This design was run with modified .lib files in place of the original ASAP7 PDK's. Gate delays, capacitances and power were changed (see the excerpt below), so these are not the results of the original ASAP7. The PDK's .lef, .gds and wire RC files are unchanged.

File: src/rtl/data_ram_pkg.sv
// Shared definitions for the data RAM arbiter: FSM encoding, requester IDs
// and the default read timeout.
package data_ram_pkg;

    typedef enum logic [1:0] {
        ST_IDLE  = 2'd0,
        ST_ISSUE = 2'd1,
        ST_WAIT  = 2'd2,
        ST_DONE  = 2'd3
    } state_t;

    typedef logic req_id_t;

    localparam req_id_t REQ_A = 1'b0;
    localparam req_id_t REQ_B = 1'b1;

    localparam int DEFAULT_TIMEOUT = 15;
    localparam int COUNT_WIDTH     = 4;

    // With both requesters asking, the one that was not served last wins.
    function automatic req_id_t rr_pick(input logic   req_a,
                                        input logic   req_b,
                                        input req_id_t last_grant);
        req_id_t pick;
        if (req_a && req_b) begin
            pick = (last_grant == REQ_A) ? REQ_B : REQ_A;
        end else if (req_b) begin
            pick = REQ_B;
        end else begin
            pick = REQ_A;
        end
        return pick;
    endfunction

endpackage

File: src/rtl/rr_arbiter2.sv
// Combinational two-way round-robin pick between requester A and B.
module rr_arbiter2
    import data_ram_pkg::*;
(
    input  logic    req_a,
    input  logic    req_b,
    input  req_id_t last_grant,
    output req_id_t grant,
    output logic    valid
);

    always_comb begin
        valid = req_a | req_b;
        grant = rr_pick(req_a, req_b, last_grant);
    end

endmodule

File: src/rtl/data_ram_arbiter.sv
// Two-requester arbiter in front of a single-port data RAM; serves one
// latched command at a time and reports completion with a one-cycle ack.
module data_ram_arbiter
    import data_ram_pkg::*;
#(
    parameter int width   = 8,
    parameter int length  = 8,
    parameter int timeout = DEFAULT_TIMEOUT
) (
    input  logic              clk,
    input  logic              clr,

    input  logic              reqA,
    input  logic              weA,
    input  logic              indA,
    input  logic [length-1:0] addrA,
    input  logic [width-1:0]  wdataA,
    output logic              ackA,
    output logic [width-1:0]  rdataA,
    output logic              errA,

    input  logic              reqB,
    input  logic              weB,
    input  logic              indB,
    input  logic [length-1:0] addrB,
    input  logic [width-1:0]  wdataB,
    output logic              ackB,
    output logic [width-1:0]  rdataB,
    output logic              errB,

    output logic              busy,

    output logic              ramWriteEnable,
    output logic              ramReadEnable,
    output logic              ramIndirect,
    output logic [length-1:0] ramReadAddr,
    output logic [length-1:0] ramWriteAddr,
    output logic [width-1:0]  ramWriteData,
    input  logic [width-1:0]  ramReadData,
    input  logic              ramDataReady
);

    // The counter starts at 0 on WAIT entry, so the last allowed WAIT cycle
    // is the one where it reads timeout-1.
    localparam logic [COUNT_WIDTH-1:0] LAST_WAIT = COUNT_WIDTH'(timeout - 1);

    state_t                 state;
    logic [COUNT_WIDTH-1:0] wait_count;
    req_id_t                last_grant;
    req_id_t                owner;
    logic                   op_write;

    req_id_t                arb_grant;
    logic                   arb_valid;

    logic                   sel_we;
    logic                   sel_ind;
    logic [length-1:0]      sel_addr;
    logic [width-1:0]       sel_wdata;

    logic                   finish_op;
    logic                   finish_err;
    logic                   capture;

    rr_arbiter2 u_rr_arbiter2 (
        .req_a      (reqA),
        .req_b      (reqB),
        .last_grant (last_grant),
        .grant      (arb_grant),
        .valid      (arb_valid)
    );

    always_comb begin
        if (arb_grant == REQ_B) begin
            sel_we    = weB;
            sel_ind   = indB;
            sel_addr  = addrB;
            sel_wdata = wdataB;
        end else begin
            sel_we    = weA;
            sel_ind   = indA;
            sel_addr  = addrA;
            sel_wdata = wdataA;
        end
    end

    // Decide whether this edge moves the FSM into DONE, and how it ends.
    always_comb begin
        finish_op  = 1'b0;
        finish_err = 1'b0;
        capture    = 1'b0;
        case (state)
            ST_ISSUE: begin
                finish_op = op_write;
            end
            ST_WAIT: begin
                if (ramDataReady) begin
                    finish_op = 1'b1;
                    capture   = 1'b1;
                end else if (wait_count == LAST_WAIT) begin
                    finish_op  = 1'b1;
                    finish_err = 1'b1;
                end
            end
            default: begin
                finish_op = 1'b0;
            end
        endcase
    end

    always_ff @(posedge clk or negedge clr) begin
        if (!clr) begin
            state          <= ST_IDLE;
            wait_count     <= '0;
            last_grant     <= REQ_B;
            owner          <= REQ_A;
            op_write       <= 1'b0;
            ackA           <= 1'b0;
            ackB           <= 1'b0;
            errA           <= 1'b0;
            errB           <= 1'b0;
            rdataA         <= '0;
            rdataB         <= '0;
            busy           <= 1'b0;
            ramWriteEnable <= 1'b0;
            ramReadEnable  <= 1'b0;
            ramIndirect    <= 1'b0;
            ramReadAddr    <= '0;
            ramWriteAddr   <= '0;
            ramWriteData   <= '0;
        end else begin
            if (finish_op) begin
                if (owner == REQ_A) begin
                    ackA <= 1'b1;
                    errA <= finish_err;
                    if (capture) begin
                        rdataA <= ramReadData;
                    end
                end else begin
                    ackB <= 1'b1;
                    errB <= finish_err;
                    if (capture) begin
                        rdataB <= ramReadData;
                    end
                end
            end

            case (state)
                ST_IDLE: begin
                    if (arb_valid) begin
                        owner    <= arb_grant;
                        op_write <= sel_we;
                        busy     <= 1'b1;
                        state    <= ST_ISSUE;
                        if (sel_we) begin
                            ramWriteEnable <= 1'b1;
                            ramIndirect    <= 1'b0;
                            ramWriteAddr   <= sel_addr;
                            ramWriteData   <= sel_wdata;
                        end else begin
                            ramReadEnable <= 1'b1;
                            ramIndirect   <= sel_ind;
                            ramReadAddr   <= sel_addr;
                        end
                    end
                end
                ST_ISSUE: begin
                    ramWriteEnable <= 1'b0;
                    ramReadEnable  <= 1'b0;
                    ramIndirect    <= 1'b0;
                    wait_count     <= '0;
                    state          <= op_write ? ST_DONE : ST_WAIT;
                end
                ST_WAIT: begin
                    if (finish_op) begin
                        state <= ST_DONE;
                    end else begin
                        wait_count <= wait_count + 1'b1;
                    end
                end
                ST_DONE: begin
                    ackA       <= 1'b0;
                    ackB       <= 1'b0;
                    errA       <= 1'b0;
                    errB       <= 1'b0;
                    busy       <= 1'b0;
                    last_grant <= owner;
                    state      <= ST_IDLE;
                end
                default: begin
                    state <= ST_IDLE;
                end
            endcase
        end
    end

    ack_onehot: assert property (@(posedge clk) disable iff (!clr) !(ackA && ackB));

endmodule

File: config.mk
export PLATFORM = asap7
export DESIGN_NAME = data_ram_arbiter
export DESIGN_NICKNAME = d
export VERILOG_FILES = /design/src/rtl/data_ram_pkg.sv /design/src/rtl/rr_arbiter2.sv /design/src/rtl/data_ram_arbiter.sv
export SDC_FILE = /design/constraint.sdc
export NUM_CORES = 1
export LEC_CHECK = 0
export ABC_AREA = 0
export BUFFER_PORTS_ARGS = -buffer_cell BUFx2_ASAP7_75t_R
export CORE_UTILIZATION = 35
export CORNER = TC
export DETAILED_ROUTE_END_ITERATION = 8
export SETUP_SLACK_MARGIN = 40.0
export SLEW_MARGIN = 20
export SYNTH_ARGS = -nofsm -noshare
export SYNTH_HDL_FRONTEND = slang
export SYNTH_SLANG_ARGS = --single-unit
export TC_NLDM_LIB_FILES = /design/modified/asap7sc7p5t_AO_RVT_TT_nldm_211120.lib /design/modified/asap7sc7p5t_INVBUF_RVT_TT_nldm_220122.lib /design/modified/asap7sc7p5t_OA_RVT_TT_nldm_211120.lib /design/modified/asap7sc7p5t_SIMPLE_RVT_TT_nldm_211120.lib /design/modified/asap7sc7p5t_SEQ_RVT_TT_nldm_220123.lib
File: constraint.sdc
# times in ps, capacitances in fF
create_clock -name clk -period 430 [get_ports clk]
set_input_delay 21.5 -clock clk [delete_from_list [all_inputs] [get_ports clk]]
set_output_delay 21.5 -clock clk [all_outputs]
set_load 1 [all_outputs]
File: asap7_excerpts/config.mk
# Some lines of asap7/config.mk
# The design's config.mk overrides what is set with ?=.
export DONT_USE_CELLS          = *x1p*_ASAP7* *xp*_ASAP7*
export DONT_USE_CELLS          += SDF* ICG*
export PLACE_DENSITY ?= 0.60
export MIN_ROUTING_LAYER       ?= M2
export MIN_CLK_ROUTING_LAYER   ?= M4
export MAX_ROUTING_LAYER       ?= M7
File: asap7_excerpts/tech.lef
# Some lines of asap7/lef/asap7_tech_1x_201209.lef
LAYER M2
  TYPE ROUTING ;
  DIRECTION HORIZONTAL ;
  WIDTH 0.018 ;
  PITCH 0.045 0.036 ;
END M2
LAYER M3
  TYPE ROUTING ;
  DIRECTION VERTICAL ;
  PITCH 0.036 ;
  WIDTH 0.018 ;
END M3
LAYER M4
  TYPE ROUTING ;
  DIRECTION HORIZONTAL ;
  PITCH 0.048 ;
  WIDTH 0.024 ;
END M4
LAYER M5
  TYPE ROUTING ;
  DIRECTION VERTICAL ;
  PITCH 0.048 ;
  WIDTH 0.024 ;
END M5
LAYER M6
  TYPE ROUTING ;
  DIRECTION HORIZONTAL ;
  PITCH 0.064 ;
  WIDTH 0.032 ;
END M6
LAYER M7
  TYPE ROUTING ;
  DIRECTION VERTICAL ;
  PITCH 0.064 ;
  WIDTH 0.032 ;
  TYPE ROUTING ;
  DIRECTION VERTICAL ;
END M7
# Some lines of asap7/lef/asap7sc7p5t_28_R_1x_220121a.lef
SITE asap7sc7p5t
  CLASS CORE ;
  SIZE 0.054 BY 0.270 ;
END asap7sc7p5t
File: asap7_excerpts/setRC.tcl
# Some lines of asap7/setRC.tcl
# Resistance in kohm and capacitance in fF, per um of wire. Final timing uses extracted values instead.
set_layer_rc -layer M2 -resistance 4.62311E-02 -capacitance 1.84542E-01
set_layer_rc -layer M3 -resistance 3.63251E-02 -capacitance 1.53955E-01
set_layer_rc -layer M4 -resistance 2.03083E-02 -capacitance 1.89434E-01
set_layer_rc -layer M5 -resistance 1.93005E-02 -capacitance 1.71593E-01
set_layer_rc -layer M6 -resistance 1.18619E-02 -capacitance 1.76146E-01
set_layer_rc -layer M7 -resistance 1.25311E-02 -capacitance 1.47030E-01
set_wire_rc -signal -resistance 3.23151E-02 -capacitance 1.73323E-01
set_wire_rc -clock -resistance 5.13971E-02 -capacitance 1.44549E-01
File: asap7_excerpts/modified/cells.lib
/* modified .lib: these are not the original PDK's values */
/* An excerpt, not the whole library; the values are the modified ones that the flow read. Cells:
   for some kinds of gate, the type with the most total area after synthesis (run 1). Some cells of
   the worst setup path after layout (run 1) are included. Delay tables are given for some arcs of
   that path, cut to the rows and columns near its slews and loads. Where several tables fit an
   arc's edges, the slowest sets its delay; tables that set no delay on this path are left out. The
   other tables are samples, cut to their first index points. All files have the units and
   conditions of the first. Everything else is left out. */
/* /design/modified/asap7sc7p5t_AO_RVT_TT_nldm_211120.lib (modified) */
library (asap7sc7p5t_AO_RVT_TT_nldm_211120) {
  delay_model : table_lookup;
  capacitive_load_unit (1,ff);
  leakage_power_unit : "1pW";
  time_unit : "1ps";
  voltage_unit : "1V";
  nom_voltage : 0.7;
  lu_table_template (delay_template_7x7_x1) {
    variable_1 : input_net_transition;
    variable_2 : total_output_net_capacitance;
  }
  power_lut_template (power_template_7x7_x1) {
    variable_1 : input_transition_time;
    variable_2 : total_output_net_capacitance;
  }
  cell (AOI21x1_ASAP7_75t_R) {
    area : 0.11664;
    leakage_power () {
      value : 78.7146;
    }
    pin (Y) {
      direction : output;
      function : "(!A1 * !B) + (!A2 * !B)";
      max_capacitance : 23.04;
      timing () {
        related_pin : "A1";
        timing_sense : negative_unate;
        timing_type : combinational;
        cell_rise (delay_template_7x7_x1) {
          index_1 ("5, 10");
          index_2 ("0.36, 0.72");
          values ( \
            "9.21087, 10.9334", \
            "10.6168, 12.323" \
          );
        }
      }
      internal_power () {
        related_pin : "B";
        when : "(!A1 * !A2)";
        rise_power (power_template_7x7_x1) {
          index_1 ("5, 10, 20");
          index_2 ("0.36, 0.72");
          values ( \
            "0.18517, 0.188051", \
            "0.180976, 0.184559", \
            "0.180785, 0.18074" \
          );
        }
      }
    }
    pin (A1) {
      direction : input;
      capacitance : 0.979018;
      rise_capacitance : 0.96697;
      fall_capacitance : 0.979018;
    }
    pin (A2) {
      direction : input;
      capacitance : 0.847694;
      rise_capacitance : 0.847694;
      fall_capacitance : 0.846969;
    }
    pin (B) {
      direction : input;
      capacitance : 0.998246;
      rise_capacitance : 0.998246;
      fall_capacitance : 0.996512;
    }
  }
}
/* /design/modified/asap7sc7p5t_INVBUF_RVT_TT_nldm_220122.lib (modified) */
library (asap7sc7p5t_INVBUF_RVT_TT_nldm_211120) {
  lu_table_template (delay_template_7x7_x1) {
    variable_1 : input_net_transition;
    variable_2 : total_output_net_capacitance;
  }
  power_lut_template (power_template_7x7_x1) {
    variable_1 : input_transition_time;
    variable_2 : total_output_net_capacitance;
  }
  cell (BUFx12f_ASAP7_75t_R) {
    area : 0.26244;
    leakage_power () {
      value : 499.312;
    }
    pin (Y) {
      direction : output;
      function : "A";
      max_capacitance : 368.64;
    }
    pin (A) {
      direction : input;
      capacitance : 2.4366;
      rise_capacitance : 2.4366;
      fall_capacitance : 2.43507;
    }
  }
  cell (BUFx3_ASAP7_75t_R) {
    area : 0.08748;
    pin (Y) {
      direction : output;
      function : "A";
      max_capacitance : 92.16;
      timing () {
        related_pin : "A";
        timing_sense : positive_unate;
        timing_type : combinational;
        cell_rise (delay_template_7x7_x1) {
          index_1 ("80, 160");
          index_2 ("1.44, 2.88");
          values ( \
            "60.4641, 65.2275", \
            "77.5981, 82.9224" \
          );
        }
      }
    }
    pin (A) {
      direction : input;
      capacitance : 0.654774;
      rise_capacitance : 0.654774;
      fall_capacitance : 0.654749;
    }
  }
  cell (INVx1_ASAP7_75t_R) {
    area : 0.04374;
    leakage_power () {
      value : 18.9288;
    }
    pin (Y) {
      direction : output;
      function : "!A";
      max_capacitance : 46.08;
      timing () {
        related_pin : "A";
        timing_sense : negative_unate;
        timing_type : combinational;
        cell_rise (delay_template_7x7_x1) {
          index_1 ("5, 10");
          index_2 ("0.72, 1.44, 2.88");
          values ( \
            "8.63394, 12.3016, 19.4694", \
            "10.8742, 14.5199, 21.6411" \
          );
        }
      }
      internal_power () {
        related_pin : "A";
        rise_power (power_template_7x7_x1) {
          index_1 ("5, 10, 20");
          index_2 ("0.72, 1.44");
          values ( \
            "0.108203, 0.111034", \
            "0.103451, 0.106122", \
            "0.101785, 0.103473" \
          );
        }
      }
    }
    pin (A) {
      direction : input;
      capacitance : 0.495942;
      rise_capacitance : 0.495942;
      fall_capacitance : 0.495718;
    }
  }
}
/* /design/modified/asap7sc7p5t_OA_RVT_TT_nldm_211120.lib (modified) */
library (asap7sc7p5t_OA_RVT_TT_nldm_211120) {
  lu_table_template (delay_template_7x7_x1) {
    variable_1 : input_net_transition;
    variable_2 : total_output_net_capacitance;
  }
  cell (OAI22x1_ASAP7_75t_R) {
    area : 0.1458;
    leakage_power () {
      value : 84.4531;
    }
    pin (Y) {
      direction : output;
      function : "(!A1 * !A2) + (!B1 * !B2)";
      max_capacitance : 46.08;
      timing () {
        related_pin : "A1";
        timing_sense : negative_unate;
        timing_type : combinational;
        cell_rise (delay_template_7x7_x1) {
          index_1 ("5, 10, 20");
          index_2 ("0.72, 1.44");
          values ( \
            "15.7959, 20.3178", \
            "17.7015, 22.2369", \
            "21.1945, 26.1442" \
          );
        }
      }
    }
    pin (A1) {
      direction : input;
      capacitance : 1.31643;
      rise_capacitance : 1.29669;
      fall_capacitance : 1.31643;
    }
    pin (A2) {
      direction : input;
      capacitance : 1.48609;
      rise_capacitance : 1.48609;
      fall_capacitance : 1.48374;
    }
    pin (B1) {
      direction : input;
      capacitance : 1.20386;
      rise_capacitance : 1.20179;
      fall_capacitance : 1.20386;
    }
    pin (B2) {
      direction : input;
      capacitance : 1.3798;
      rise_capacitance : 1.3798;
      fall_capacitance : 1.36075;
    }
  }
}
/* /design/modified/asap7sc7p5t_SIMPLE_RVT_TT_nldm_211120.lib (modified) */
library (asap7sc7p5t_SIMPLE_RVT_TT_nldm_211120) {
  lu_table_template (delay_template_7x7_x1) {
    variable_1 : input_net_transition;
    variable_2 : total_output_net_capacitance;
  }
  cell (AND2x2_ASAP7_75t_R) {
    area : 0.08748;
    leakage_power () {
      value : 76.3909;
    }
    pin (Y) {
      direction : output;
      function : "(A * B)";
      max_capacitance : 92.16;
      timing () {
        related_pin : "B";
        timing_sense : positive_unate;
        timing_type : combinational;
        cell_rise (delay_template_7x7_x1) {
          index_1 ("10, 20");
          index_2 ("1.44, 2.88, 5.76");
          values ( \
            "39.1381, 45.8442, 57.5073", \
            "44.8076, 51.4642, 63.1619" \
          );
        }
      }
    }
    pin (A) {
      direction : input;
      capacitance : 0.45916;
      rise_capacitance : 0.45916;
      fall_capacitance : 0.446598;
    }
    pin (B) {
      direction : input;
      capacitance : 0.500006;
      rise_capacitance : 0.499724;
      fall_capacitance : 0.500006;
    }
  }
  cell (AND4x1_ASAP7_75t_R) {
    area : 0.10206;
    pin (Y) {
      direction : output;
      function : "(A * B * C * D)";
      max_capacitance : 46.08;
      timing () {
        related_pin : "C";
        timing_sense : positive_unate;
        timing_type : combinational;
        cell_rise (delay_template_7x7_x1) {
          index_1 ("20, 40");
          index_2 ("1.44, 2.88");
          values ( \
            "67.1823, 80.1547", \
            "73.4709, 86.5097" \
          );
        }
      }
    }
    pin (A) {
      direction : input;
      capacitance : 0.564889;
      rise_capacitance : 0.56379;
      fall_capacitance : 0.564889;
    }
    pin (B) {
      direction : input;
      capacitance : 0.524895;
      rise_capacitance : 0.524895;
      fall_capacitance : 0.514111;
    }
    pin (C) {
      direction : input;
      capacitance : 0.521839;
      rise_capacitance : 0.521839;
      fall_capacitance : 0.509285;
    }
    pin (D) {
      direction : input;
      capacitance : 0.53939;
      rise_capacitance : 0.53939;
      fall_capacitance : 0.527062;
    }
  }
  cell (NAND2x1_ASAP7_75t_R) {
    area : 0.08748;
    leakage_power () {
      value : 39.2313;
    }
    pin (Y) {
      direction : output;
      function : "(!A) + (!B)";
      max_capacitance : 46.08;
      timing () {
        related_pin : "A";
        timing_sense : negative_unate;
        timing_type : combinational;
        cell_rise (delay_template_7x7_x1) {
          index_1 ("5, 10");
          index_2 ("0.72, 1.44");
          values ( \
            "10.2733, 13.2079", \
            "11.9716, 15.0025" \
          );
        }
      }
    }
    pin (A) {
      direction : input;
      capacitance : 1.19812;
      rise_capacitance : 1.19812;
      fall_capacitance : 1.1543;
    }
    pin (B) {
      direction : input;
      capacitance : 1.1983;
      rise_capacitance : 1.1965;
      fall_capacitance : 1.1983;
    }
  }
  cell (NOR2x1_ASAP7_75t_R) {
    area : 0.08748;
    leakage_power () {
      value : 37.7489;
    }
    pin (Y) {
      direction : output;
      function : "(!A * !B)";
      max_capacitance : 46.08;
      timing () {
        related_pin : "A";
        timing_sense : negative_unate;
        timing_type : combinational;
        cell_rise (delay_template_7x7_x1) {
          index_1 ("5, 10, 20");
          index_2 ("0.72, 1.44");
          values ( \
            "15.7635, 20.5287", \
            "18.3173, 23.1201", \
            "22.372, 27.7164" \
          );
        }
      }
    }
    pin (A) {
      direction : input;
      capacitance : 1.16158;
      rise_capacitance : 1.11794;
      fall_capacitance : 1.16158;
    }
    pin (B) {
      direction : input;
      capacitance : 1.17993;
      rise_capacitance : 1.17993;
      fall_capacitance : 1.17706;
    }
  }
  cell (OR2x2_ASAP7_75t_R) {
    area : 0.08748;
    leakage_power () {
      value : 54.067;
    }
    pin (Y) {
      direction : output;
      function : "(A) + (B)";
      max_capacitance : 92.16;
      timing () {
        related_pin : "A";
        timing_sense : positive_unate;
        timing_type : combinational;
        cell_rise (delay_template_7x7_x1) {
          index_1 ("5, 10");
          index_2 ("1.44, 2.88");
          values ( \
            "36.0719, 42.6493", \
            "39.5113, 46.1199" \
          );
        }
      }
    }
    pin (A) {
      direction : input;
      capacitance : 0.456045;
      rise_capacitance : 0.445912;
      fall_capacitance : 0.456045;
    }
    pin (B) {
      direction : input;
      capacitance : 0.468688;
      rise_capacitance : 0.468688;
      fall_capacitance : 0.467603;
    }
  }
  cell (TIEHIx1_ASAP7_75t_R) {
    area : 0.04374;
    leakage_power () {
      value : 0.508563;
    }
    pin (H) {
      direction : output;
      function : "1";
    }
  }
  cell (XNOR2x2_ASAP7_75t_R) {
    area : 0.16038;
    leakage_power () {
      value : 94.6148;
    }
    pin (Y) {
      direction : output;
      function : "(A * B) + (!A * !B)";
      max_capacitance : 92.16;
      timing () {
        related_pin : "B";
        timing_sense : positive_unate;
        timing_type : combinational;
        when : "A";
        cell_rise (delay_template_7x7_x1) {
          index_1 ("10, 20, 40, 80");
          index_2 ("1.44, 2.88");
          values ( \
            "30.7771, 35.6417", \
            "35.0443, 39.8823", \
            "42.5943, 47.4992", \
            "53.0756, 58.0779" \
          );
        }
      }
    }
    pin (A) {
      direction : input;
      capacitance : 0.992108;
      rise_capacitance : 0.987761;
      fall_capacitance : 0.992108;
    }
    pin (B) {
      direction : input;
      capacitance : 0.959155;
      rise_capacitance : 0.959155;
      fall_capacitance : 0.852485;
    }
  }
}
/* /design/modified/asap7sc7p5t_SEQ_RVT_TT_nldm_220123.lib (modified) */
library (asap7sc7p5t_SEQ_RVT_TT_nldm_220123) {
  lu_table_template (delay_template_7x7) {
    variable_1 : input_net_transition;
    variable_2 : total_output_net_capacitance;
  }
  power_lut_template (passive_power_template_7x1) {
    variable_1 : input_transition_time;
  }
  cell (DFFASRHQNx1_ASAP7_75t_R) {
    area : 0.37908;
    leakage_power () {
      value : 112.536;
    }
    pin (QN) {
      direction : output;
      function : "IQN";
      max_capacitance : 46.08;
      timing () {
        related_pin : "CLK";
        timing_sense : non_unate;
        timing_type : rising_edge;
        cell_rise (delay_template_7x7) {
          index_1 ("10, 20, 40, 80");
          index_2 ("5.76, 11.52");
          values ( \
            "102.665, 133.499", \
            "106.93, 137.79", \
            "114.014, 144.844", \
            "124.05, 154.902" \
          );
        }
      }
    }
    pin (CLK) {
      direction : input;
      capacitance : 0.402722;
      rise_capacitance : 0.402722;
      fall_capacitance : 0.401154;
      internal_power () {
        when : "(!D * !RESETN * !SETN * !QN)";
        rise_power (passive_power_template_7x1) {
          index_1 ("5, 10, 20");
          values ( \
            "0.320417, 0.31693, 0.311074" \
          );
        }
      }
    }
    pin (D) {
      direction : input;
      capacitance : 0.488661;
      rise_capacitance : 0.488661;
      fall_capacitance : 0.486117;
    }
    pin (RESETN) {
      direction : input;
      capacitance : 0.643617;
      rise_capacitance : 0.643617;
      fall_capacitance : 0.641472;
    }
    pin (SETN) {
      direction : input;
      capacitance : 0.939122;
      rise_capacitance : 0.937199;
      fall_capacitance : 0.939122;
    }
    ff (IQN,IQNN) {
      clear : "!SETN";
      clocked_on : "CLK";
      next_state : "!D";
      preset : "!RESETN";
    }
  }
}
# results with the modified .lib
Yosys cells after proc, flatten, opt, wreduce, memory -nomap -nowiden
Index checks and enable logic that the tools add are counted.
{ "word_totals": {"regBits": 57, "latch_bits": 0, "ramBits": 0, "rom_bits": 0, "out_inout_bits": 48, "wordCells": 95, "n_memories": 0} }
{ "op_classes": {"add_sub_neg": 1, "mul": 0, "div": 0, "n_lt_le_gt_ge": 0, "n_eq_ne": 10, "n_shift": 0, "mux": 43, "bitwise_logic": 3, "reduce_logical": 20} }
{ "ops": {"columns": ["cell", "count"], "rows": [
  ["2-to-1 mux 1 bit", 31],
  ["AND reduction 3 bit", 6],
  ["2-to-1 mux 8 bit", 2],
  ["AND reduction 2 bit", 7],
  ["inequality test 2 bit, second input constant", 5],
  ["one-hot mux 1 bit (2 select lines)", 5],
  ["nonzero test 2 bit", 5],
  ["one-hot mux 2 bit (4 select lines)", 1],
  ["one-hot mux 4 bit (2 select lines)", 1],
  ["adder 4 x 1 -> 4 bit, second input constant", 1],
  ["== test 2 bit, second input constant", 2],
  ["== test 4 bit, second input constant", 1],
  ["2-to-1 mux 2 bit", 2],
  ["2-to-1 mux 4 bit", 1],
  ["== test 2 x 1 -> 1 bit, second input constant", 1],
  ["logical NOT 2 bit", 1],
  ["inequality test 2 x 1 -> 1 bit, second input constant", 1],
  ["inverter 1 bit", 2],
  ["logical AND 1 bit", 1],
  ["OR 1 bit", 1]
]} }

Longest topological paths before layout
Gate-level depths: netlist (run 1).
{ "logic_depth": {"ltp_word": 7, "depth_mapped": 7} }

By module
From an unflattened synthesis (run 1), not the netlist that was laid out.
{ "unflattened": {"cells_unflattened": 305, "area_unflattened_um2": 41.874} }
{ "modules_own_cells": {"columns": ["mod", "instances", "cells_per_inst", "area_per_inst_um2", "seq_area_each_um2"], "rows": [
  ["data_ram_arbiter", 1, 302, 41.538, 21.608],
  ["rr_arbiter2", 1, 3, 0.335, 0.000]
]} }

Worst setup path after synthesis (run 1)
OpenSTA, ideal clock, no wires.
{ "synth_timing": {"path_kind": "register to register", "from": "register last_grant", "to": "register ramReadAddr[0]", "arrival_ps": 380.7, "path_slack_ps": 13.3, "stages_incl_launch_ff": 6, "n_path_buf": 1, "synth_period_minus_slack_ps": 416.7, "cell_sequence": "DFFASRHQNx1 -> OAI21x1 -> BUFx4f -> AOI211x1 -> OA211x2 -> AOI21x1"} }
{ "synth_between": {"elab_chain_cells": 5, "word_cells_on_any_way": 6, "cone_classes": "4 x mux; 1 x bitwise; 1 x reduce/logical"} }
{ "synth_rtl": {"columns": ["element", "line", "source"], "rows": [
  ["start, declared", "data_ram_arbiter.sv:49", "req_id_t last_grant;"],
  ["start signal, assigned", "data_ram_arbiter.sv:187", "last_grant <= owner;"],
  ["2-to-1 mux 1 bit (*)", "data_ram_pkg.sv:26", "pick = (last_grant == REQ_A) ? REQ_B : REQ_A;"],
  ["2-to-1 mux 1 bit (*)", "data_ram_pkg.sv:25", "if (req_a && req_b) begin"],
  ["2-to-1 mux 1 bit", "data_ram_arbiter.sv:74", "if (arb_grant == REQ_B) begin"],
  ["inverter 1 bit (no line)", null, null],
  ["AND reduction 3 bit (no line)", null, null],
  ["end signal, assigned", "data_ram_arbiter.sv:163", "ramReadAddr <= sel_addr;"],
  ["end, declared", "data_ram_arbiter.sv:36", "output logic [length-1:0] ramReadAddr,"]
]} }
Every way passes the cells marked *; elsewhere a longest branch is shown, timed or not.
A chain may end at the register's enable or synchronous reset.

Worst setup path after layout (run 1)
{ "layout_timing": {"from": "register state[0]", "to": "register wait_count[3]"} }
{ "layout_between": {"elab_chain_cells": 4, "word_cells_on_any_way": 7, "cone_classes": "3 x eq/ne; 2 x mux; 2 x reduce/logical"} }
{ "layout_rtl": {"columns": ["element", "line", "source"], "rows": [
  ["start, declared", "data_ram_arbiter.sv:47", "state_t state;"],
  ["start signal, assigned", "data_ram_arbiter.sv:172", "state <= op_write ? ST_DONE : ST_WAIT;"],
  ["== test 2 bit / == test 2 x 1 -> 1 bit (equally long branches)", "data_ram_arbiter.sv:92, data_ram_arbiter.sv:148", null],
  ["one-hot mux 1 bit (2 select lines)", "data_ram_arbiter.sv:92", "case (state)"],
  ["inequality test 2 bit (no line)", null, null],
  ["AND reduction 2 bit (no line)", null, null],
  ["end signal, assigned", "data_ram_arbiter.sv:178", "wait_count <= wait_count + 1'b1;"],
  ["end, declared", "data_ram_arbiter.sv:48", "logic [COUNT_WIDTH-1:0] wait_count;"]
]} }
Several ways; a longest one is shown, not always the timed one.

The excerpt's cells in the synthesized netlist (run 1)
{ "synth_cell_usage": {"columns": ["cell_type", "count", "area_um2"], "rows": [
  ["DFFASRHQNx1", 57, 21.608],
  ["AOI21x1", 28, 3.266],
  ["INVx1", 67, 2.931],
  ["OAI22x1", 16, 2.333],
  ["NOR2x1", 21, 1.837],
  ["NAND2x1", 13, 1.137],
  ["BUFx12f", 2, 0.525],
  ["AND2x2", 5, 0.437],
  ["XNOR2x2", 2, 0.321],
  ["OR2x2", 3, 0.262],
  ["BUFx3", 2, 0.175],
  ["AND4x1", 1, 0.102],
  ["TIEHIx1", 1, 0.044],
  ["types not in the excerpt (19)", 75, 7.829],
  ["all cells", 293, 42.807]
]} }

Slew, load and delay along the final worst setup path (run 1)
Loads are pin plus wire capacitance. Wire resistance can move a delay away from a plain table lookup.
{ "layout_path_start": {"path_kind": "register to register", "launch_clk_at_ps": 119.9} }
{ "layout_path_arcs": {"columns": ["cell_type", "pins", "edges", "input_wire_delay_ps", "input_slew_ps", "fanout", "load_fF", "arc_delay_ps"], "rows": [
  ["DFFASRHQNx1", "CLK -> QN", "rise -> rise", 0.0, 34.2, 4, 6.84, 117.3],
  ["BUFx3", "A -> Y", "rise -> rise", 0.7, 94.6, 2, 1.35, 63.3],
  ["AND4x1", "C -> Y", "rise -> rise", 0.1, 21.3, 3, 1.96, 72.1],
  ["AND2x2", "A -> Y", "rise -> rise", 0.2, 48.7, 1, 1.02, 50.5],
  ["XNOR2x2", "B -> Y", "rise -> rise", 0.0, 20.0, 1, 0.56, 32.1],
  ["AND2x2", "B -> Y", "rise -> rise", 0.0, 12.1, 1, 0.62, 36.5]
]} }
{ "layout_path_end": {"arrival_ps": 492.8, "required_ps": 527.2, "path_slack_ps": 34.3} }

# results with the modified .lib
==> impl_metrics.json, run 1 <==
{
  "critical_path_peak_fanout": 4,
  "initial_core_util_pct": 35.98,
  "wire_per_inst_um": 1.613,
  "cp-startpoint": "state[0]",
  "vias": 3693,
  "grt_max_degree": 36,
  "power.leakage_nw": 24.77,
  "synth_cell_types": 32,
  "post-place-ws_ps": 29.41,
  "seqCellArea_um2": 21.61,
  "pwr_density_cell_nw_per_um2": 13450,
  "grt_first_pass_wirelength_um": 1686,
  "finalClockSkew_ps": 7.412,
  "p_int_mw": 0.5955,
  "cts_tree": "built",
  "synthTopCellsByArea": "DFFASRHQNx1 50%, AOI21x1 7.6%, INVx1 6.8%",
  "yosys.area.top_type": "DFFASRHQNx1",
  "synth-main-ff-cell": "DFFASRHQNx1",
  "syn-cell-area_um2": 42.81,
  "syn_avg_cell_area_um2": 0.1461,
  "min_from": "addrA[2]",
  "wirelength_um": 1066,
  "clkLatencyLatePin_ps": 120,
  "finalSetupTns_ps": 0,
  "finalCritPeriodShare_pct": 92.02,
  "h-tree-depth": 3,
  "portBuffers": 96,
  "layout.nets": 626,
  "clockBufferDepth": 2,
  "synth_seq_cells": 57,
  "yosys-top-cells-count": "67 x INVx1, 57 x DFFASRHQNx1, 28 x AOI21x1",
  "async_flop_share_pct": 100.0,
  "multi_input_area_um2": 16.62,
  "cts-root-buf": "BUFx4",
  "slew_headroom_pct": 63.17,
  "cts_sinks": 57,
  "drive_above_1_share_pct": 47.85,
  "hp-class": "in2reg",
  "dp_hpwl_um": 709.4,
  "syn_inst": 293,
  "drc": 0,
  "die_x_um": 13.06,
  "yosys_warnings": 1,
  "via_per_inst": 5.587,
  "finalSetupViolCount": 0,
  "critPathKind": "reg2reg",
  "synth-seq-area-share_pct": 50.48,
  "die_h_um": 13.06,
  "grt_pass1_vias": 3691,
  "ant_nets": 0,
  "core_um2": 119.0,
  "post-route-min-period_ps": 395.7,
  "p_total_mw": 0.8786,
  "drt_iter0_drc": 54,
  "hold_viol_final": 0,
  "status": "complete, no violations",
  "clkPwrFrac_pct": 14.6,
  "fp-row-count": 40,
  "grt-ovfl-total": 0,
  "power.switching_mw": 0.2831,
  "area_growth_pct": 52.59,
  "io_pins": 97,
  "endpoint_kind": "flip-flop",
  "crit_path_start_kind": "flip-flop",
  "place.gp.congestion": 0.5374,
  "worst-slew-pin-transition_ps": 117.9,
  "max_freq_ghz": 2.527,
  "fin_ws_ps": 34.33,
  "numCtsBuffers": 9,
  "maxCapViolCount": 0,
  "yosysMostFrequentCell": "INVx1",
  "n_antenna_cell": 0,
  "synth_top_area_share_pct": 50.48,
  "grt_usage_pct": 7.763,
  "rsz0062_at_grt": "yes",
  "pwr-share-comb_pct": 43.5,
  "crit_required_ps": 527,
  "regToRegStartpoint": "state[0]",
  "slew_viol_final": 0,
  "switching_share_pct": 32.22,
  "clkTransAtPathRegs_ps": 35,
  "first_pass_iters": 4,
  "n_fill_cell": 645,
  "die_area_um2": 170.5,
  "vdd_drop_max_uv": 5452,
  "pwr-share-seq_pct": 41.9,
  "arrival_ps": 493
}
## sequential cells by signal, indices dropped and copies added (netlist names), 2 cells and up
name	count
ramWriteAddr	8
rdataA	8
ramReadAddr	8
ramWriteData	8
state	2
rdataB	8
wait_count	4
## worst max-delay path, stage by stage (launching register included)
cell	delay, ps
DFFASRHQNx1	117
BUFx3	63
AND4x1	72
AND2x2	50
XNOR2x2	32
AND2x2	37
## power groups by stage
| stage | combinational, mW | sequential [mW] | clock [mW] |
|---|---|---|---|
| after floorplan | 0.236 | 0.364 | 0 |
| after global routing | 0.404 | 0.373 | 0.135 |
| final | 0.382 | 0.368 | 0.128 |
| after detailed placement | 0.345 | 0.375 | 0 |
| after CTS | 0.375 | 0.369 | 0.130 |
| after global placement | 0.340 | 0.375 | 0 |
## layer usage
metal	track usage [%]	share of wire, %	vias to the layer above	routed length (um)
M7	0	0	-	0
M6	0	0	0	0
M5	2.606	3.9	0	42
M4	4.000	13	50	135
M3	15.76	49	229	522
M2	15.74	34	1959	366
M1	-	-	1455	-
## worst paths after layout
kind	to	slack (ps)	cells after the start
max	wait_count[3]	34	5
min	ramReadAddr[2]	4	5
max reg2reg	wait_count[3]	34	5
min reg2reg	ramReadAddr[6]	69	1
max in group asynchronous	ramWriteAddr[1]	332	5
min in group asynchronous	ramReadAddr[0]	40	5
## final cells by class
class,instances,share of cell area (%)
flip-flops and latches,57,33.08
repair buffers,230,26.81
tie cells,57,3.817
well taps,80,3.571
multi-input cells,154,25.45
clock buffers,13,2.388
clock inverters,2,0.1786
inverters,68,4.710
## cells in the final DEF (no fill, tap or decap), types with 3 or more instances in the layout
cell / instances
BUFx6f: 9
NOR2x1: 22
BUFx4: 9
BUFx2: 207
DFFASRHQNx1: 57
AO21x1: 25
OAI22x1: 16
OA21x2: 4
TIEHIx1: 57
NAND2x1: 12
OA211x2: 10
INVx1: 68
AOI211x1: 3
AND3x1: 5
AND2x2: 5
AO21x2: 4
AOI21x1: 28
BUFx3: 16
## timing repair
action	in CTS	in global routing
endpoints found under the hold margin	84	3
setup endpoints to repair	31	41
gates cloned	1	1
hold buffers	110	3
pin swaps	2	7
setup buffers	4	3
## cells by family after synthesis
| logic type | after synthesis | share of synthesized area (%) |
|---|---|---|
| buf+inv | 82 | 11.14 |
| other cells | 1 | 0.1022 |
| flops | 57 | 50.48 |
| compound gates | 95 | 25.44 |
| xor+xnor | 3 | 1.124 |
| simple gates | 55 | 11.72 |
## metrics by stage
| step | cell area (um2) | hold WS [ps] | util [%] | std cells |
|---|---|---|---|---|
| final | 65.32 | 3.707 | 54.90 | 661 |
| after global routing | 65.32 | 0.03962 | 54.90 | 661 |
| after CTS | 64.55 | -1.362 | 54.25 | 654 |
| after detailed placement | 54.22 | 62.27 | 45.58 | 524 |
| after global placement | 54.22 | 61.54 | 45.58 | 524 |
| after floorplan | 45.62 | -12.37 | - | 349 |
(Power assumes the default switching activity.)
==> run 2, diff against run 1 <==
--- a/config.mk
+++ b/config.mk
@@ -7,9 +7,10 @@
 export LEC_CHECK = 0
 export ABC_AREA = 0
 export BUFFER_PORTS_ARGS = -buffer_cell BUFx2_ASAP7_75t_R
-export CORE_UTILIZATION = 35
+export CORE_UTILIZATION = 53
 export CORNER = TC
 export DETAILED_ROUTE_END_ITERATION = 8
+export PLACE_DENSITY = 0.82
 export SETUP_SLACK_MARGIN = 40.0
 export SLEW_MARGIN = 20
 export SYNTH_ARGS = -nofsm -noshare
==> constraint.sdc (replaced) <==
# times in ps, capacitances in fF
create_clock -name clk -period 380 [get_ports clk]
set_input_delay 19 -clock clk [delete_from_list [all_inputs] [get_ports clk]]
set_output_delay 19 -clock clk [all_outputs]
set_load 10 [all_outputs]
# results with the modified .lib
==> run 2 against run 1 <==
Compared with the run above: the flow now finishes with violations (setup timing); first-iteration DRC count increased by 67%; critical path depth unchanged; design area increased by 4.6%; sequential power increased by 12%; clock skew increased by 3.3 ps; via count increased by 17%; sequential share of layout area decreased by 1.4 points; die area decreased by 29%; utilization increased by 34 points; largest cell class unchanged; largest power group unchanged.
==> impl_metrics.json, run 2 (same netlist as run 1, synthesis figures left out) <==
{
  "wl_m3_um": 724,
  "pwr_density_cell_nw_per_um2": 19290,
  "r2r-end": "rdataA[3]",
  "vias": 4313,
  "hold_path_depth": 5,
  "initial_core_util_pct": 55.61,
  "grt_max_degree": 38,
  "numCtsBuffers": 9,
  "maxCapViolCount": 0,
  "h-tree-depth": 3,
  "slew_headroom_pct": 64.43,
  "vdd_drop_max_uv": 7193,
  "instances_no_fill": 675,
  "finalCritPeriodShare_pct": 105.4,
  "wirelength_um": 1362,
  "fin_ws_ps": -20.71,
  "reg2reg_depth": 5,
  "drc": 0,
  "wire_per_inst_um": 2.018,
  "worst-slew-pin-transition_ps": 113.8,
  "die_h_um": 10.99,
  "violations": "setup timing",
  "hp-class": "in2reg",
  "grt_usage_pct": 12.10,
  "drt_iter0_drc": 90,
  "max_freq_ghz": 2.496,
  "die_x_um": 10.99,
  "reg2reg_setup_slack_ps": -21,
  "layout.nets": 655,
  "drive_above_1_share_pct": 50.57,
  "whs_endpoint": "ramWriteAddr[5]",
  "finalSetupTns_ps": -217.8,
  "fin_hold_ws_ps": 4.887,
  "mostFrequentLayoutCell": "BUFx2",
  "critPathKind": "reg2reg",
  "regToRegStartpoint": "state[0]",
  "place.gp.congestion": 0.5688,
  "n_antenna_cell": 0,
  "grt-ovfl-total": 0,
  "cts-root-buf": "BUFx2",
  "clkTransAtPathRegs_ps": 59,
  "hold_viol_final": 0,
  "layout_common_cells": "185 x BUFx2, 68 x INVx1, 61 x BUFx3",
  "area_growth_pct": 59.54,
  "rsz0062_at_grt": "yes",
  "dp_hpwl_um": 656.5,
  "fp-row-count": 32,
  "slew_viol_final": 0,
  "clockBufferDepth": 2,
  "via_per_inst": 6.390,
  "power.leakage_nw": 27.50,
  "wl_m4_um": 193,
  "portBuffers": 96,
  "grt_first_pass_wirelength_um": 1865,
  "finalSetupViolCount": 30,
  "status": "complete, but fails checks",
  "critical_path_peak_fanout": 8,
  "n_fill_cell": 251,
  "top_layer_used": "M5",
  "finalClockSkew_ps": 10.69,
  "arrival_ps": 526,
  "post-route-min-period_ps": 400.7,
  "m2_length_um": 388,
  "crit_required_ps": 506,
  "first_pass_iters": 4,
  "io_pins": 97,
  "ant_nets": 0,
  "cts_tree": "built",
  "design_area_um2": 68.29,
  "endpoint_kind": "flip-flop",
  "clkLatencyLatePin_ps": 126,
  "cts_sinks": 57,
  "place_area_um2": 54.25,
  "crit_path_start_kind": "flip-flop",
  "core_um2": 76.98,
  "placed_cells": 513,
  "min_from": "addrA[5]",
  "grt_pass1_vias": 3895,
  "die_area_um2": 120.7
}
## run 2: cell count changes in the layout (fill, tap and decap cells not counted), moves of 2 or more
cell	delta
AO21x1	-2
AO21x2	+2
BUFx2	-22
BUFx3	+45
BUFx4	-9
BUFx4f	+8
BUFx6f	+2
INVx3	+2
## run 2: through the flow
step                      power, mW  util, %  setup WS, ps
after detailed placement      1.072    70.47        -11.14
after CTS                     1.228    84.70        -15.71
after global placement        1.065    70.47        -4.364
after global routing          1.344    88.71        -27.16
after floorplan              0.9269        -        -32.33
final                         1.318    88.71        -20.71
## run 2: worst max-delay path, cell delays in order (launching register included)
cell	delay (ps)
DFFASRHQNx1	124
INVx8	16
OR3x2	103
NOR2x2	81
NOR2x1	40
AO21x2	37
## run 2: worst max-delay path by stage
stage,start,endpoint,slack [ps],depth (start not counted)
3_5_place_dp,state[0],rdataA[3],-11,5
5_1_grt,state[0],rdataA[3],-27,5
4_1_cts,state[0],rdataA[4],-16,5
3_3_place_gp,state[0],wait_count[3],-4,5
6_report,state[0],rdataA[3],-21,5
2_1_floorplan,state[0],rdataA[3],-32,7
## run 2: metal layers
layer | global-route usage, % | vias to the layer above
M7 | 0 | -
M6 | 0 | 0
M5 | 4.115 | 0
M4 | 5.451 | 70
M3 | 25.65 | 442
M2 | 23.94 | 2282
M1 | - | 1519
## run 2: power by group
group | switching, mW | internal, mW | total (mW)
logic | 0.480 | 0.309 | 0.789
clock network | 0.0642 | 0.0509 | 0.115
registers | 0.0636 | 0.350 | 0.413
## run 2: timing repair
item | CTS | global route
setup buffers | 5 | 10
gates cloned | 5 | 1
endpoints found under the setup margin | 48 | 96
hold buffers | 109 | 16
endpoints found under the hold margin | 86 | 13
pin swaps | 20 | 27
## run 2: area by class of cell
cell class	instances	area, um2	area share, %
Sequential cell	57	21.61	31.64
Timing Repair Buffer	256	20.73	30.36
Multi-Input combinational cell	157	17.19	25.17
Inverter	68	3.076	4.505
Tie cell	57	2.493	3.651
Tap cell	64	1.866	2.733
Clock buffer	11	0.9769	1.430
Clock inverter	5	0.3499	0.5124
==> run 3, diff against run 2 <==
--- a/config.mk
+++ b/config.mk
@@ -11,6 +11,7 @@
 export CORNER = TC
 export DETAILED_ROUTE_END_ITERATION = 8
 export PLACE_DENSITY = 0.82
+export RECOVER_POWER = 50
 export SETUP_SLACK_MARGIN = 40.0
 export SLEW_MARGIN = 20
 export SYNTH_ARGS = -nofsm -noshare
# results with the modified .lib
==> run 3 against run 2 <==
Compared with the run above: largest power group unchanged; clock power is essentially flat; worst hold slack lost 0.51 ps; critical endpoint unchanged; non-clock buffer count is the same; register-to-register slack is essentially flat; global-route usage is the same; wire length shrank 0.29%; fmax is essentially flat; utilization shrank 0.25 points; total power is essentially flat; critical path type unchanged; the run still ends with setup timing unresolved.
==> impl_metrics.json, run 3 (same netlist as run 1, synthesis figures left out) <==
{
  "status": "complete, but fails checks",
  "violations": "setup timing",
  "max_freq_ghz": 2.495,
  "drt_iter0_drc": 93,
  "design_area_um2": 68.10,
  "grt_first_pass_wirelength_um": 1865,
  "grt_usage_pct": 12.10,
  "initial_core_util_pct": 55.61,
  "worst-slew-pin-transition_ps": 271.8,
  "utilization_pct": 88.47,
  "mostFrequentLayoutCell": "BUFx2",
  "cts-root-buf": "BUFx2",
  "ant_nets": 0,
  "n_antenna_cell": 0,
  "area_growth_pct": 59.09,
  "vias": 4292,
  "vdd_drop_max_uv": 7191,
  "post-route-min-period_ps": 400.9,
  "slew_headroom_pct": 15.05,
  "wire_per_inst_um": 2.012,
  "die_area_um2": 120.7,
  "dp_hpwl_um": 656.5,
  "die_x_um": 10.99,
  "core_um2": 76.98,
  "place.gp.congestion": 0.5688,
  "numCtsBuffers": 9,
  "drc": 0,
  "cts_tree": "built",
  "clkTransAtPathRegs_ps": 60,
  "clkLatencyLatePin_ps": 126,
  "drive_above_1_share_pct": 50.57,
  "io_pins": 97,
  "critPathKind": "reg2reg",
  "endpoint_kind": "flip-flop",
  "grt_max_degree": 38,
  "cts_sinks": 57,
  "seqCellArea_um2": 21.61,
  "fin_ws_ps": -20.85,
  "h-tree-depth": 3,
  "portBuffers": 96,
  "placed_cells": 513,
  "critical_path_peak_fanout": 8,
  "die_h_um": 10.99,
  "hold_viol_final": 0,
  "n_fill_cell": 255,
  "first_pass_iters": 4,
  "pwr_density_cell_nw_per_um2": 19330,
  "finalCritPeriodShare_pct": 105.5,
  "grt_pass1_vias": 3895,
  "finalSetupTns_ps": -207.0,
  "slew_viol_final": 0,
  "multi_input_area_um2": 17.19,
  "clockBufferDepth": 2,
  "crit_path_start_kind": "flip-flop",
  "crit_required_ps": 506,
  "wirelength_um": 1358,
  "maxCapViolCount": 0,
  "layout_common_cells": "188 x BUFx2, 68 x INVx1, 60 x BUFx3",
  "fp-row-count": 32,
  "finalClockSkew_ps": 10.77,
  "rsz0062_at_grt": "yes",
  "arrival_ps": 527,
  "layout.nets": 655,
  "grt-ovfl-total": 0,
  "via_per_inst": 6.359,
  "place_area_um2": 54.25,
  "p_total_mw": 1.317,
  "finalSetupViolCount": 27,
  "power.leakage_nw": 27.29,
  "instances_no_fill": 675,
  "hp-class": "in2reg"
}
[run 3: cell types whose count changed in the layout (fill, tap and decap cells not counted)]
cell,delta
BUFx2,+3
BUFx3,-1
BUFx6f,-1
BUFx8,-1
[run 3: layout make-up]
class,instances,share of cell area [%]
clock inverters,5,0.5138
inverters,68,4.517
multi-input cells,157,25.24
clock buffers,11,1.434
tie cells,57,3.661
flip-flops and latches,57,31.73
repair buffers,256,30.16
well taps,64,2.740
[run 3: report_power, final]
part | internal (mW) | switching, mW
Combinational | 0.309 | 0.479
Sequential | 0.350 | 0.0637
Clock | 0.0509 | 0.0641
Total | 0.710 | 0.607
[run 3: path summary, 6_finish.rpt]
kind                                start              end  slack (ps)  depth (start not counted)
min                              addrA[5]  ramWriteAddr[5]           4                          5
max in group asynchronous             clr       last_grant         148                          5
max                              state[0]        rdataA[3]         -21                          5
min reg2reg                ramReadAddr[6]   ramReadAddr[6]          69                          1
min in group asynchronous             clr        rdataB[6]          59                          5
max reg2reg                      state[0]        rdataA[3]         -21                          5
[run 3: per-stage QoR]
step	hold WS, ps	setup slack (ps)
after detailed placement	58.65	-11.14
after global routing	-0.8484	-27.16
final	4.373	-20.85
after CTS	-5.663	-15.71
after floorplan	-14.87	-32.33
after global placement	58.87	-4.364
[run 3: worst max-delay path, stage by stage (launching register included)]
cell and delay, ps:
DFFASRHQNx1 124, INVx8 16, OR3x2 103, NOR2x2 82, NOR2x1 40, AO21x2 37
[run 3: repair_timing]
action,4_1_cts,5_1_grt
hold buffers,109,16
pin swaps,20,27
endpoints found under the setup margin,48,96
endpoints found under the hold margin,86,13
gates cloned,5,1
setup buffers,5,10
[run 3: routing by layer]
| metal | routed length (um) | track usage, % | vias up |
|---|---|---|---|
| M5 | 56 | 4.115 | 0 |
| M1 | - | - | 1519 |
| M6 | 0 | 0 | 0 |
| M7 | 0 | 0 | - |
| M3 | 720 | 25.65 | 464 |
| M4 | 199 | 5.451 | 78 |
| M2 | 382 | 23.94 | 2231 |
